`src/rtl/mem_arbiter.sv`:
```
// -----------------------------------------------------------------------------
// mem_arbiter
//
// Shares one single-master bus between the instruction-fetch port and the
// data-access port of a CPU pipeline. Data accesses have fixed priority over
// fetches. One bus transaction is in flight at a time. The address, write
// data, write enable and byte lanes are captured when a request is accepted,
// so the bus side stays stable for the whole transaction. Each completion is
// reported with a one-cycle registered ready pulse on the requesting port.
//
// Optional feature (compile-time macro ARB_TIMEOUT_EN):
//   When defined, an 8-bit busy-cycle counter aborts a transaction that has
//   not seen bus_ack after TIMEOUT_CYCLES busy cycles. The abort pulses the
//   active ready output with read data 0 and pulses bus_err in the same
//   cycle. An ack arriving on the timeout cycle wins and completes normally.
//   When undefined, no counter exists, bus_err is tied to 0 and a transaction
//   waits for bus_ack indefinitely.
//
// Parameters
//   TIMEOUT_CYCLES  busy cycles allowed before abort (ARB_TIMEOUT_EN only)
//
// Ports
//   clock           rising-edge clock
//   reset           synchronous, active-high reset
//   if_req          fetch read request, held until if_ready
//   if_addr         fetch address
//   if_rdata        fetch read data, valid with if_ready, held otherwise
//   if_ready        one-cycle fetch completion pulse
//   mem_req         data request, held until mem_ready
//   mem_we          data write enable (1 = write)
//   mem_addr        data address
//   mem_wdata       data write data
//   mem_sel         data byte lane enables
//   mem_rdata       data read data, valid with mem_ready, held otherwise
//   mem_ready       one-cycle data completion pulse
//   bus_cyc         bus transaction active
//   bus_we          bus write enable
//   bus_addr        bus address
//   bus_wdata       bus write data
//   bus_sel         bus byte lanes
//   bus_rdata       bus read data
//   bus_ack         bus completion
//   bus_err         one-cycle timeout-abort pulse
//   stall_from_if   fetch-side stall to pipeline control (combinational)
//   stall_from_mem  data-side stall to pipeline control (combinational)
// -----------------------------------------------------------------------------
module mem_arbiter #(
  parameter int TIMEOUT_CYCLES = 255
) (
  input  logic        clock,
  input  logic        reset,
  // fetch port
  input  logic        if_req,
  input  logic [31:0] if_addr,
  output logic [31:0] if_rdata,
  output logic        if_ready,
  // data port
  input  logic        mem_req,
  input  logic        mem_we,
  input  logic [31:0] mem_addr,
  input  logic [31:0] mem_wdata,
  input  logic [3:0]  mem_sel,
  output logic [31:0] mem_rdata,
  output logic        mem_ready,
  // bus
  output logic        bus_cyc,
  output logic        bus_we,
  output logic [31:0] bus_addr,
  output logic [31:0] bus_wdata,
  output logic [3:0]  bus_sel,
  input  logic [31:0] bus_rdata,
  input  logic        bus_ack,
  output logic        bus_err,
  // pipeline control
  output logic        stall_from_if,
  output logic        stall_from_mem
);

  typedef enum logic [1:0] {
    IDLE = 2'd0,
    IBUS = 2'd1,
    DBUS = 2'd2
  } state_t;

  state_t      r_state;
  state_t      w_state_nxt;

  // Captured transaction fields driving the bus
  logic        r_we;
  logic [31:0] r_addr;
  logic [31:0] r_wdata;
  logic [3:0]  r_sel;

  // Completion outputs
  logic [31:0] r_if_rdata;
  logic [31:0] r_mem_rdata;
  logic        r_if_ready;
  logic        r_mem_ready;

  logic        w_if_pend;
  logic        w_mem_pend;
  logic        w_busy;
  logic        w_timeout;
  logic        w_load_if;
  logic        w_load_mem;
  logic        w_done_if;
  logic        w_done_mem;
  logic        w_abort;

  // A requester is still held high during its own ready cycle; masking with
  // the ready pulse keeps that finished request from being accepted again,
  // while the other port may be accepted in the same IDLE cycle.
  assign w_mem_pend     = mem_req & ~r_mem_ready;
  assign w_if_pend      = if_req  & ~r_if_ready;
  assign stall_from_mem = w_mem_pend;
  assign stall_from_if  = w_if_pend;

  assign w_busy    = (r_state != IDLE);
  assign bus_cyc   = w_busy;
  assign bus_we    = r_we;
  assign bus_addr  = r_addr;
  assign bus_wdata = r_wdata;
  assign bus_sel   = r_sel;

  assign if_rdata  = r_if_rdata;
  assign if_ready  = r_if_ready;
  assign mem_rdata = r_mem_rdata;
  assign mem_ready = r_mem_ready;

`ifdef ARB_TIMEOUT_EN
  // The counter holds the number of completed busy cycles without ack, so
  // the last allowed busy cycle is the one where it equals TIMEOUT_CYCLES-1.
  localparam logic [7:0] TO_LAST = 8'(TIMEOUT_CYCLES - 1);

  logic [7:0] r_to_cnt;
  logic       r_bus_err;

  assign w_timeout = (r_to_cnt == TO_LAST);
  assign bus_err   = r_bus_err;

  always_ff @(posedge clock) begin
    if (reset) begin
      r_to_cnt  <= '0;
      r_bus_err <= 1'b0;
    end else begin
      r_bus_err <= w_abort;
      if (w_load_if || w_load_mem) begin
        r_to_cnt <= '0;
      end else if (w_busy && !bus_ack) begin
        r_to_cnt <= r_to_cnt + 8'd1;
      end
    end
  end
`else
  logic w_unused_cfg;

  assign w_unused_cfg = ^TIMEOUT_CYCLES;
  assign w_timeout    = 1'b0;
  assign bus_err      = 1'b0;
`endif

  // State register
  always_ff @(posedge clock) begin
    if (reset) begin
      r_state <= IDLE;
    end else begin
      r_state <= w_state_nxt;
    end
  end

  // Next-state and transaction control
  always_comb begin
    w_state_nxt = r_state;
    w_load_if   = 1'b0;
    w_load_mem  = 1'b0;
    w_done_if   = 1'b0;
    w_done_mem  = 1'b0;
    w_abort     = 1'b0;
    case (r_state)
      IDLE: begin
        // bus_ack is deliberately not looked at here
        if (w_mem_pend) begin
          w_state_nxt = DBUS;
          w_load_mem  = 1'b1;
        end else if (w_if_pend) begin
          w_state_nxt = IBUS;
          w_load_if   = 1'b1;
        end
      end
      IBUS: begin
        if (bus_ack) begin
          w_done_if   = 1'b1;
          w_state_nxt = IDLE;
        end else if (w_timeout) begin
          w_done_if   = 1'b1;
          w_abort     = 1'b1;
          w_state_nxt = IDLE;
        end
      end
      DBUS: begin
        if (bus_ack) begin
          w_done_mem  = 1'b1;
          w_state_nxt = IDLE;
        end else if (w_timeout) begin
          w_done_mem  = 1'b1;
          w_abort     = 1'b1;
          w_state_nxt = IDLE;
        end
      end
      default: begin
        w_state_nxt = IDLE;
      end
    endcase
  end

  // Captured bus fields and registered completion outputs
  always_ff @(posedge clock) begin
    if (reset) begin
      r_we        <= 1'b0;
      r_addr      <= '0;
      r_wdata     <= '0;
      r_sel       <= '0;
      r_if_rdata  <= '0;
      r_mem_rdata <= '0;
      r_if_ready  <= 1'b0;
      r_mem_ready <= 1'b0;
    end else begin
      r_if_ready  <= w_done_if;
      r_mem_ready <= w_done_mem;

      if (w_load_mem) begin
        r_we    <= mem_we;
        r_addr  <= mem_addr;
        r_wdata <= mem_wdata;
        r_sel   <= mem_sel;
      end else if (w_load_if) begin
        // Fetches are always full-word reads
        r_we    <= 1'b0;
        r_addr  <= if_addr;
        r_sel   <= 4'b1111;
      end

      // An aborted transaction returns zero instead of whatever is on the bus
      if (w_done_if) begin
        r_if_rdata <= w_abort ? 32'd0 : bus_rdata;
      end
      if (w_done_mem) begin
        r_mem_rdata <= w_abort ? 32'd0 : bus_rdata;
      end
    end
  end

endmodule

```
`config.mk`:
```
export PLATFORM = asap7
export DESIGN_NAME = mem_arbiter
export DESIGN_NICKNAME = d
export VERILOG_FILES = /design/src/rtl/mem_arbiter.sv
export SDC_FILE = /design/constraint.sdc
export NUM_CORES = 1
export LEC_CHECK = 0
export ABC_AREA = 0
export BUFFER_PORTS_ARGS = -buffer_cell BUFx2_ASAP7_75t_R
export CORE_MARGIN = 0.5
export CORE_UTILIZATION = 46
export CORNER = WC
export DETAILED_ROUTE_END_ITERATION = 8
export PLACE_DENSITY = 0.78
export SLEW_MARGIN = 20
export SYNTH_ARGS = -nofsm -noshare
export SYNTH_HDL_FRONTEND = slang
export SYNTH_SLANG_ARGS = --single-unit
```
`constraint.sdc`:
```
# times in ps, capacitances in fF
create_clock -name clock -period 320 [get_ports clock]
set_input_delay 48 -clock clock [delete_from_list [all_inputs] [get_ports clock]]
set_output_delay 48 -clock clock [all_outputs]
set_load 5 [all_outputs]
```
==> results of run 1 <==
==> where the power goes <==
part           leakage, nW  switching, mW  internal, mW
combinational         1550          0.183         0.175
sequential             373         0.0129         0.447
clock                  141          0.165         0.338
total                 2060          0.361         0.960
==> synthesized netlist by cell type <==
master    count  area (um2)
AO21x1       55        4.81
NOR2x1        2       0.175
OA21x2       27        2.76
OR3x1        34        2.97
AO22x2        1       0.146
NAND2x1       2       0.175
BUFx3        50        4.37
OA31x2        7        1.53
BUFx12f       3       0.787
AND3x1        3       0.262
AOI21x1       8       0.933
AOI211x1     64        11.2
INVx1       168        7.35
OA211x2      61        7.12
INVx2         2       0.117
AND2x2        8       0.700
INVx3         3       0.219
TIELOx1       1      0.0437
BUFx2        60        4.37
DFFHQNx1    137        39.9
BUFx4f        1       0.117
NAND2x2       2       0.292
AND4x1       72        7.35
BUFx6f       23        3.35
AND2x4        1       0.146
==> worst register-to-register path: cells and delay by family, from the launching register on <==
family	cells	stage delay [ps]
compound gates	3	139
buf+inv	4	132
flops	1	81
==> final cells by class <==
type	count	area (um2)	area share, %
Clock buffer	27	6.40	4.41
Clock inverter	3	0.292	0.201
Inverter	173	7.92	5.46
Multi-Input combinational cell	350	41.2	28.4
Sequential cell	137	40.0	27.6
Tap cell	108	3.15	2.17
Tie cell	1	0.0437	0.0302
Timing Repair Buffer	543	46.0	31.7
Timing Repair inverter	1	0.0875	0.0603
==> registers in the layout, indices dropped and copies added, names as in the netlist <==
signal     cells
bus_wdata     32
bus_addr      32
mem_ready      1
if_ready       1
bus_sel        4
if_rdata      32
bus_we         1
r_state        2
mem_rdata     32
==> final timing paths <==
check | startpoint | to | slack (ps) | cells past startpoint
worst max-delay path | mem_ready | stall_from_mem | -64 | 5
worst min register to register | if_rdata[28] | if_rdata[28] | 87 | 1
worst max register to register | mem_ready | bus_addr[21] | -44 | 7
worst min-delay path | bus_rdata[16] | if_rdata[16] | 4 | 4
==> stage by stage <==
stage                     area, um2  TNS, ps  worst slack (ps)  hold slack (ps)  power, mW
after detailed placement        115     -156             -7.23             85.0      0.748
final                           145    -3436             -63.5             3.51       1.32
after floorplan                 102     -398             -7.83             62.3      0.718
after CTS                       137    -3170             -66.0           0.0717       1.28
after global placement          115    -69.3             -3.79             85.8      0.747
after global routing            145    -5072             -78.9           -0.745       1.35
==> kinds of logic after synthesis <==
group	after synthesis
AO/OA/AOI/OAI	223
buffers and inverters	310
flip-flops	137
other	1
AND/OR/NAND/NOR	124
==> repair_timing <==
item | in CTS | in global routing
resized for setup | 135 | 106
hold endpoints to repair | 70 | 10
hold buffers | 69 | 8
endpoints found under the setup margin | 139 | 275
setup buffers | 68 | 80
pin swaps | 10 | 62
gates cloned | 12 | 2
==> layer usage <==
layer	track usage (%)	vias up	share of wire, %
M7	0	-	0
M6	0	0	0
M5	4.73	0	5.3
M4	3.68	181	11
M3	23.7	768	49
M2	28.3	4604	34
M1	-	3480	-
==> cell usage in the layout (no fill, tap or decap), drive strengths merged, types with 3 or more instances in the layout <==
cell	Yosys	layout
OA211	61	61
OA21	27	27
OR3	34	34
AO21	55	55
AND3	3	3
AND2	9	9
AND4	72	72
AOI21	8	8
BUF	137	570
DFFHQN	137	137
NAND2	4	7
OA31	7	7
INV	173	177
AOI211	64	64
==> reports/results.ini, run 1 <==
[detailed_routing]
wl_m4_um = 309
drt-m2-wl_um = 971
routedWlPerCell_um = 2.10
firstDrtPassIters = 4
vias_per_cell = 6.73
wl_m3_um = 1390
postRouteAntennaNets = 0
dr_total_vias = 9033
drt_iter0_markers = 195
wl_um = 2830
drc = 0

[timing]
rsz0062_at_grt = yes
fmax_ghz = 2.61
setup_violations = 157
hold_violations = 0
worst_slack_ps = -63.5
report.final.slew_viol_count = 0
finalCriticalPeriod_ps = 384
fin_skew_ps = 9.07
worstMarginPinSlew_ps = 219
relSlewSlack_pct = 31.5
post-route-period-util_pct = 120

[grt]
grt_usage_pct = 12.3
grt-ovfl-total = 0
first_global_vias = 8229
grt_max_degree = 68
grt_first_pass_wirelength_um = 3940

[synth]
synth-seq-cells = 137
syn_area_per_cell_um2 = 0.127
synthXorXnorAreaFrac_pct = 0
synth_area_um2 = 101
synthAdderAreaFrac_pct = 0
yosysSeqAreaShare_pct = 39.5
synth_cells = 795
synth-simple-area-share_pct = 11.9
yosys_warnings = 1
yosysUniqueCellTypes = 25
synthesis.nets = 933
synth_comb_area_leader = compound AO/OA/AOI/OAI gates
synth-compound-area-share_pct = 28.1

[power_and_ir_drop]
p_leak_nw = 2060
ir_drop_mv = 4.83
powerDensity_nw_per_um2 = 9120

[status]
status = finished with violations
violations = setup timing

[critical_path]
end_kind = primary output
cpPeakStageDelay_ps = 81
cpMostUsedCell = BUFx6f
worstSetupStartpointType = flop
cp_data_required_time_ps = 272
path_buf_inv = 4
critical_path_arrival_ps = 336
critPathTopFamily = buffers and inverters
path_cells = BUFx3 -> NAND2x2 -> BUFx6f -> INVx5 -> BUFx6f
crit_fanout = 2
critPathSlowestCell = DFFHQNx1
worstSetupPathType = reg2out

[clock_tree]
cts_buffers = 17
clock-root-buffer = BUFx4
insertion_delay_ps = 124
cts_buffer_depth = 2
cts_tree = done
clk_pin_slew_worst_paths_ps = 25
cts.sinks = 137
htreeDepth = 4

[final_layout]
fillCellCount = 910
areaGrowthSynthToFinish_pct = 43.3
finalNetCount = 1362
diodes = 0
final_util_pct = 67.5
stdcell_count = 1343
drive_above_1_share_pct = 56.6

[placed_design]
io_buffers = 275
gp_congestion = 0.571
dpl.hpwl_um = 1610
dp.cells = 1078

[die]
die_w_um = 15.8
coreArea_um2 = 215
fp-row-count = 54
die_area_um2 = 251
ios = 277
initial_core_util_pct = 47.1
die_y_um = 15.8

[job]
cap_violations = 0

[min_path]
hold_class = in2reg

No activity file was read; power rests on OpenSTA's default activity.
==> inputs of run 2 (changes only) <==
--- a/config.mk
+++ b/config.mk
@@ -16,3 +16,4 @@
 export SYNTH_ARGS = -nofsm -noshare
 export SYNTH_HDL_FRONTEND = slang
 export SYNTH_SLANG_ARGS = --single-unit
+export TNS_END_PERCENT = 1
==> reports/results.ini, run 2 (synthesis results as in run 1) <==
[status]
status = finished with violations
violations = setup timing

[final_layout]
areaGrowthSynthToFinish_pct = 29.8
diodes = 0  ; unchanged
layout_commonest_cell = BUFx2
finalNetCount = 1209  ; -11%
final_util_pct = 61.2  ; -6.3 points
final_cell_area_um2 = 131  ; -9.4%
fillCellCount = 1017  ; +12%
mostFrequentLayoutCells = 218 x BUFx2, 165 x INVx1, 144 x BUFx3
drive_above_1_share_pct = 50.1  ; -6.5 points

[detailed_routing]
firstDrtPassIters = 4  ; unchanged
vias_per_cell = 6.83  ; +1.6%
drc = 0  ; unchanged
postRouteAntennaNets = 0  ; unchanged
drt_iter0_markers = 143  ; -27%
dr_total_vias = 8139  ; -9.9%
wl_um = 2420  ; -14%
routedWlPerCell_um = 2.03  ; -3.5%

[clock_tree]
clk_pin_slew_worst_paths_ps = 24  ; about the same
clock-root-buffer = BUFx4
cts.sinks = 137  ; unchanged
cts_buffer_depth = 2  ; unchanged
cts_tree = done
insertion_delay_ps = 122  ; -2 ps
htreeDepth = 4  ; unchanged
cts_buffers = 17  ; unchanged

[die]
coreArea_um2 = 215  ; unchanged
ios = 277  ; unchanged
die_y_um = 15.8  ; unchanged
fp-row-count = 54  ; unchanged
initial_core_util_pct = 47.1  ; unchanged
die_area_um2 = 251  ; unchanged
die_w_um = 15.8  ; unchanged

[critical_path]
critPathSlowestCell = DFFHQNx1
end_kind = primary output
crit_fanout = 4  ; +2
cpPeakStageDelay_ps = 106  ; +25 ps
worstSetupStartpointType = flop
path_cells = NAND2x2 -> BUFx6f -> INVx4 -> BUFx6f
cp_data_required_time_ps = 272  ; about the same
critPathTopFamily = flip-flops
cpMostUsedCell = BUFx6f
path_buf_inv = 3  ; -1
critical_path_arrival_ps = 333  ; -3 ps
worstSetupPathType = reg2out

[job]
cap_violations = 0  ; unchanged

[timing]
setup_violations = 148  ; -5.7%
fin_skew_ps = 7.95  ; -1.12 ps
rsz0062_at_grt = yes
post-route-period-util_pct = 119  ; -0.92 points
hold_violations = 0  ; unchanged
worstMarginPinSlew_ps = 233  ; +14.1 ps
fmax_ghz = 2.63  ; +0.77%
holdWs_ps = 2.58  ; -0.932 ps
report.final.slew_viol_count = 0  ; unchanged
finalCriticalPeriod_ps = 381  ; -2.93 ps
relSlewSlack_pct = 27.1  ; -4.4 points
worst_slack_ps = -60.6  ; +2.93 ps

[power_and_ir_drop]
ir_drop_mv = 4.09  ; -15%
p_leak_nw = 1780  ; -14%
powerDensity_nw_per_um2 = 9310  ; +2.1%

[grt]
grt.m4_usage_pct = 3.87  ; +0.19 points
grt.busiest_layer = M2
grt-ovfl-total = 0  ; unchanged
grt_first_pass_wirelength_um = 3690  ; -6.3%
use_m2_pct = 27.4  ; -0.92 points
first_global_vias = 7736  ; -6.0%
grt_usage_pct = 11.4  ; -0.93 points
grt_max_degree = 68  ; unchanged
m3_usage_pct = 21.5  ; -2.2 points

[placed_design]
gp_congestion = 0.559  ; -2.1%
dpl.hpwl_um = 1600  ; -0.82%
io_buffers = 275  ; unchanged
placed_cell_area_um2 = 116  ; +0.16%

[min_path]
hold_class = in2reg

==> run 2: changes by cell type in the layout (fill, tap and decap cells not counted), moves of 2 or more <==
cell / before / now
BUFx3: 141 / 144
OR3x1: 32 / 34
OR3x2: 2 / 0
CKINVDCx6p67: 0 / 2
INVx6: 1 / 4
NAND2x2: 6 / 3
BUFx10: 20 / 17
BUFx12f: 8 / 2
BUFx6f: 36 / 22
BUFx2: 354 / 218
BUFx24: 5 / 3
==> run 2: layout make-up <==
class                           instances  area (um2)  area share (%)
Clock buffer                           21        4.80            3.65
Clock inverter                         10        1.76            1.34
Inverter                              173        7.84            5.97
Multi-Input combinational cell        347        40.7            30.9
Sequential cell                       137        40.0            30.4
Tap cell                              108        3.15            2.40
Tie cell                                1      0.0437          0.0333
Timing Repair Buffer                  393        33.1            25.2
Timing Repair inverter                  1      0.0875          0.0665
==> run 2: worst register-to-register path, stage delays in order, from the launching register on <==
cell	delay, ps
DFFHQNx1	106
BUFx2	50
AO22x2	50
NAND2x2	68
OA211x2	70
==> run 2: metrics by stage <==
stage	TNS [ps]	worst slack (ps)	total power [mW]	instances
CTS	-3071	-61.7	1.21	1178
detailed placement	-11.6	-1.38	0.749	1078
finish	-2715	-60.6	1.22	1191
global route	-4429	-71.1	1.25	1191
global placement	0	0.527	0.748	1078
floorplan	-392	-7.83	0.717	795
==> run 2: power by group <==
| group | internal [mW] | leakage (nW) | total (mW) | switching, mW |
|---|---|---|---|---|
| clock | 0.268 | 121 | 0.451 | 0.182 |
| sequential | 0.447 | 373 | 0.461 | 0.0142 |
| combinational | 0.144 | 1280 | 0.312 | 0.167 |
==> run 2: what timing repair did <==
item / 4_1_cts / 5_1_grt
gates resized for setup: 105 / 79
cloned: 2 / 0
setup endpoints to repair: 106 / 275
setup buffers: 8 / 5
pin swaps: 4 / 18
endpoints found under the hold margin: 53 / 8
hold buffers: 59 / 8
==> run 2: routing by layer <==
metal	part of all wire (%)	routed length (um)
M2	37	883
M3	46	1120
M4	13	317
M5	3.9	94
M6	0	0
M7	0	0
==> run 2: path summary, 6_finish.rpt <==
kind / cells past startpoint / start / end / slack, ps
max: 4 / mem_ready / stall_from_mem / -61
min: 4 / bus_rdata[18] / if_rdata[18] / 3
max reg2reg: 4 / mem_ready / bus_addr[13] / -47
min reg2reg: 1 / if_rdata[3] / if_rdata[3] / 85
==> inputs of run 3 (changes only) <==
--- a/config.mk
+++ b/config.mk
@@ -12,6 +12,7 @@
 export CORNER = WC
 export DETAILED_ROUTE_END_ITERATION = 8
 export PLACE_DENSITY = 0.78
+export RECOVER_POWER = 25
 export SLEW_MARGIN = 20
 export SYNTH_ARGS = -nofsm -noshare
 export SYNTH_HDL_FRONTEND = slang
==> constraint.sdc (replaced) <==
# times in ps, capacitances in fF
create_clock -name clock -period 320 [get_ports clock]
set_input_delay 0 -clock clock [delete_from_list [all_inputs] [get_ports clock]]
set_output_delay 0 -clock clock [all_outputs]
set_load 5 [all_outputs]
==> reports/results.ini, run 3 (synthesis results as in run 1) <==
[placed_design]
gp_congestion = 0.566  ; +1.2%
dpl.hpwl_um = 1620  ; +0.86%
pre_cts_ws_ps = -1.93  ; -0.555 ps
io_buffers = 275  ; unchanged

[timing]
fmax_ghz = 2.90  ; +10%
post-route-period-util_pct = 108  ; -11 points
rsz0062_at_grt = yes
hold_violations = 0  ; unchanged
report.final.slew_viol_count = 0  ; unchanged
relSlewSlack_pct = 22.4  ; -4.7 points
setup_violations = 117  ; -21%
finalSetupTns_ps = -1203  ; +1512 ps
fin_skew_ps = 10.3  ; +2.38 ps
finalCriticalPeriod_ps = 345  ; -35.4 ps
worstMarginPinSlew_ps = 248  ; +15.1 ps
worst_slack_ps = -25.2  ; +35.4 ps

[die]
initial_core_util_pct = 47.1  ; unchanged
fp-row-count = 54  ; unchanged
die_area_um2 = 251  ; unchanged
coreArea_um2 = 215  ; unchanged
die_w_um = 15.8  ; unchanged
die_y_um = 15.8  ; unchanged
ios = 277  ; unchanged

[detailed_routing]
dr_total_vias = 10100  ; +24%
firstDrtPassIters = 5  ; +1
postRouteAntennaNets = 0  ; unchanged
wl_m3_um = 1690  ; +50%
drt_iter0_markers = 225  ; +57%
drt-m2-wl_um = 984  ; +11%
vias_per_cell = 6.79  ; -0.63%
wl_m4_um = 402  ; +27%
wl_um = 3230  ; +34%
routedWlPerCell_um = 2.17  ; +7.0%
drc = 0  ; unchanged

[final_layout]
areaGrowthSynthToFinish_pct = 49.6
drive_above_1_share_pct = 60.8  ; +11 points
diodes = 0  ; unchanged
mostFrequentLayoutCells = 641 x BUFx2, 165 x INVx1, 135 x DFFHQNx1
finalNetCount = 1503  ; +24%
layout_commonest_cell = BUFx2

[clock_tree]
cts_buffers = 17  ; unchanged
insertion_delay_ps = 126  ; +4 ps
htreeDepth = 4  ; unchanged
cts.sinks = 137  ; unchanged
clk_pin_slew_worst_paths_ps = 24  ; about the same
cts_buffer_depth = 2  ; unchanged
clock-root-buffer = BUFx4
cts_tree = done

[critical_path]
crit_fanout = 23  ; +19
worstSetupPathType = reg2reg
worstSetupStartpointType = flop
critical_path_arrival_ps = 458  ; +126 ps
end_kind = flop
rrSetupSlack_ps = -25  ; +22 ps
rr_startpoint = mem_ready
reg2reg_depth = 6  ; +2
rr_endpoint = bus_wdata[23]
cp_data_required_time_ps = 433  ; +161 ps

[min_path]
hold-path-cell-count = 4  ; unchanged
hold_class = in2reg
hold_start = reset
hold_end = bus_we

[status]
violations = setup timing
status = finished with violations

[power_and_ir_drop]
powerDensity_nw_per_um2 = 8270  ; -11%
ir_drop_mv = 3.85  ; -5.9%
p_leak_nw = 1940  ; +9.4%

[grt]
first_global_vias = 9091  ; +18%
grt-ovfl-total = 0  ; unchanged
grt_max_degree = 68  ; unchanged
grt_usage_pct = 13.4  ; +2.0 points
grt_first_pass_wirelength_um = 4310  ; +17%

[job]
cap_violations = 0  ; unchanged

[run 3: cell count changes in the layout (fill, tap and decap cells not counted), moves of 2 or more]
cell | before | now
BUFx12f | 2 | 6
INVx6 | 4 | 1
BUFx3 | 144 | 14
INVx5 | 2 | 4
INVx3 | 4 | 7
BUFx6f | 22 | 19
BUFx2 | 218 | 641
[run 3: how the worst max path moves through the flow]
stage               startpoint             to  slack (ps)
detailed placement   mem_ready   bus_addr[15]          -2
floorplan           r_state[0]     bus_sel[2]          -8
finish               mem_ready  bus_wdata[23]         -25
global route        r_state[1]        bus_cyc         -35
CTS                 r_state[0]        bus_cyc         -20
global placement     mem_ready   bus_addr[18]           3
[run 3: metrics by stage]
stage	total power [mW]	area (um2)	utilization, %	hold WS (ps)	std cells
floorplan	0.717	102	-	14.3	795
global placement	0.749	116	53.8	42.7	1080
detailed placement	0.750	116	53.8	43.1	1080
CTS	1.22	141	65.6	-60.2	1349
global route	1.28	151	70.5	0.0839	1486
finish	1.25	151	70.5	1.47	1486
[run 3: worst max-delay path: stages, from the launching register on]
cell and delay [ps]:
DFFHQNx1 81, BUFx3 39, NAND2x2 18, BUFx3 40, BUFx6f 42, OR3x1 53
OA211x2 55
[run 3: layout make-up]
| cell class | count | area, um2 |
|---|---|---|
| flip-flops and latches | 137 | 40.0 |
| clock inverters | 12 | 2.06 |
| well taps | 108 | 3.15 |
| tie cells | 1 | 0.0437 |
| fillers | 833 | 63.5 |
| multi-input cells | 348 | 40.9 |
| repair buffers | 686 | 53.0 |
| repair inverters | 1 | 0.0875 |
| clock buffers | 20 | 4.36 |
| inverters | 173 | 7.93 |
[run 3: layer usage]
metal  vias to the layer above  share of wire, %  GRT usage [%]
M6                           0                 0              0
M5                           0               4.8           4.68
M2                        5190                30           28.2
M4                         194                12           4.53
M3                         945                52           27.9
M7                           -                 0              0
M1                        3762                 -              -
[run 3: timing repair]
item | CTS | global route
hold buffers | 226 | 136
endpoints found under the hold margin | 137 | 69
setup buffers | 9 | 0
resized for setup | 49 | 11
pin swaps | 4 | 43
setup endpoints to repair | 30 | 140
gates cloned | 2 | 1
[run 3: power by group]
group	leakage (nW)	switching, mW	total, mW	internal (mW)
Sequential	373	0.0156	0.463	0.447
Combinational	1460	0.189	0.362	0.171
Clock	111	0.183	0.428	0.245
Total	1940	0.388	1.25	0.863
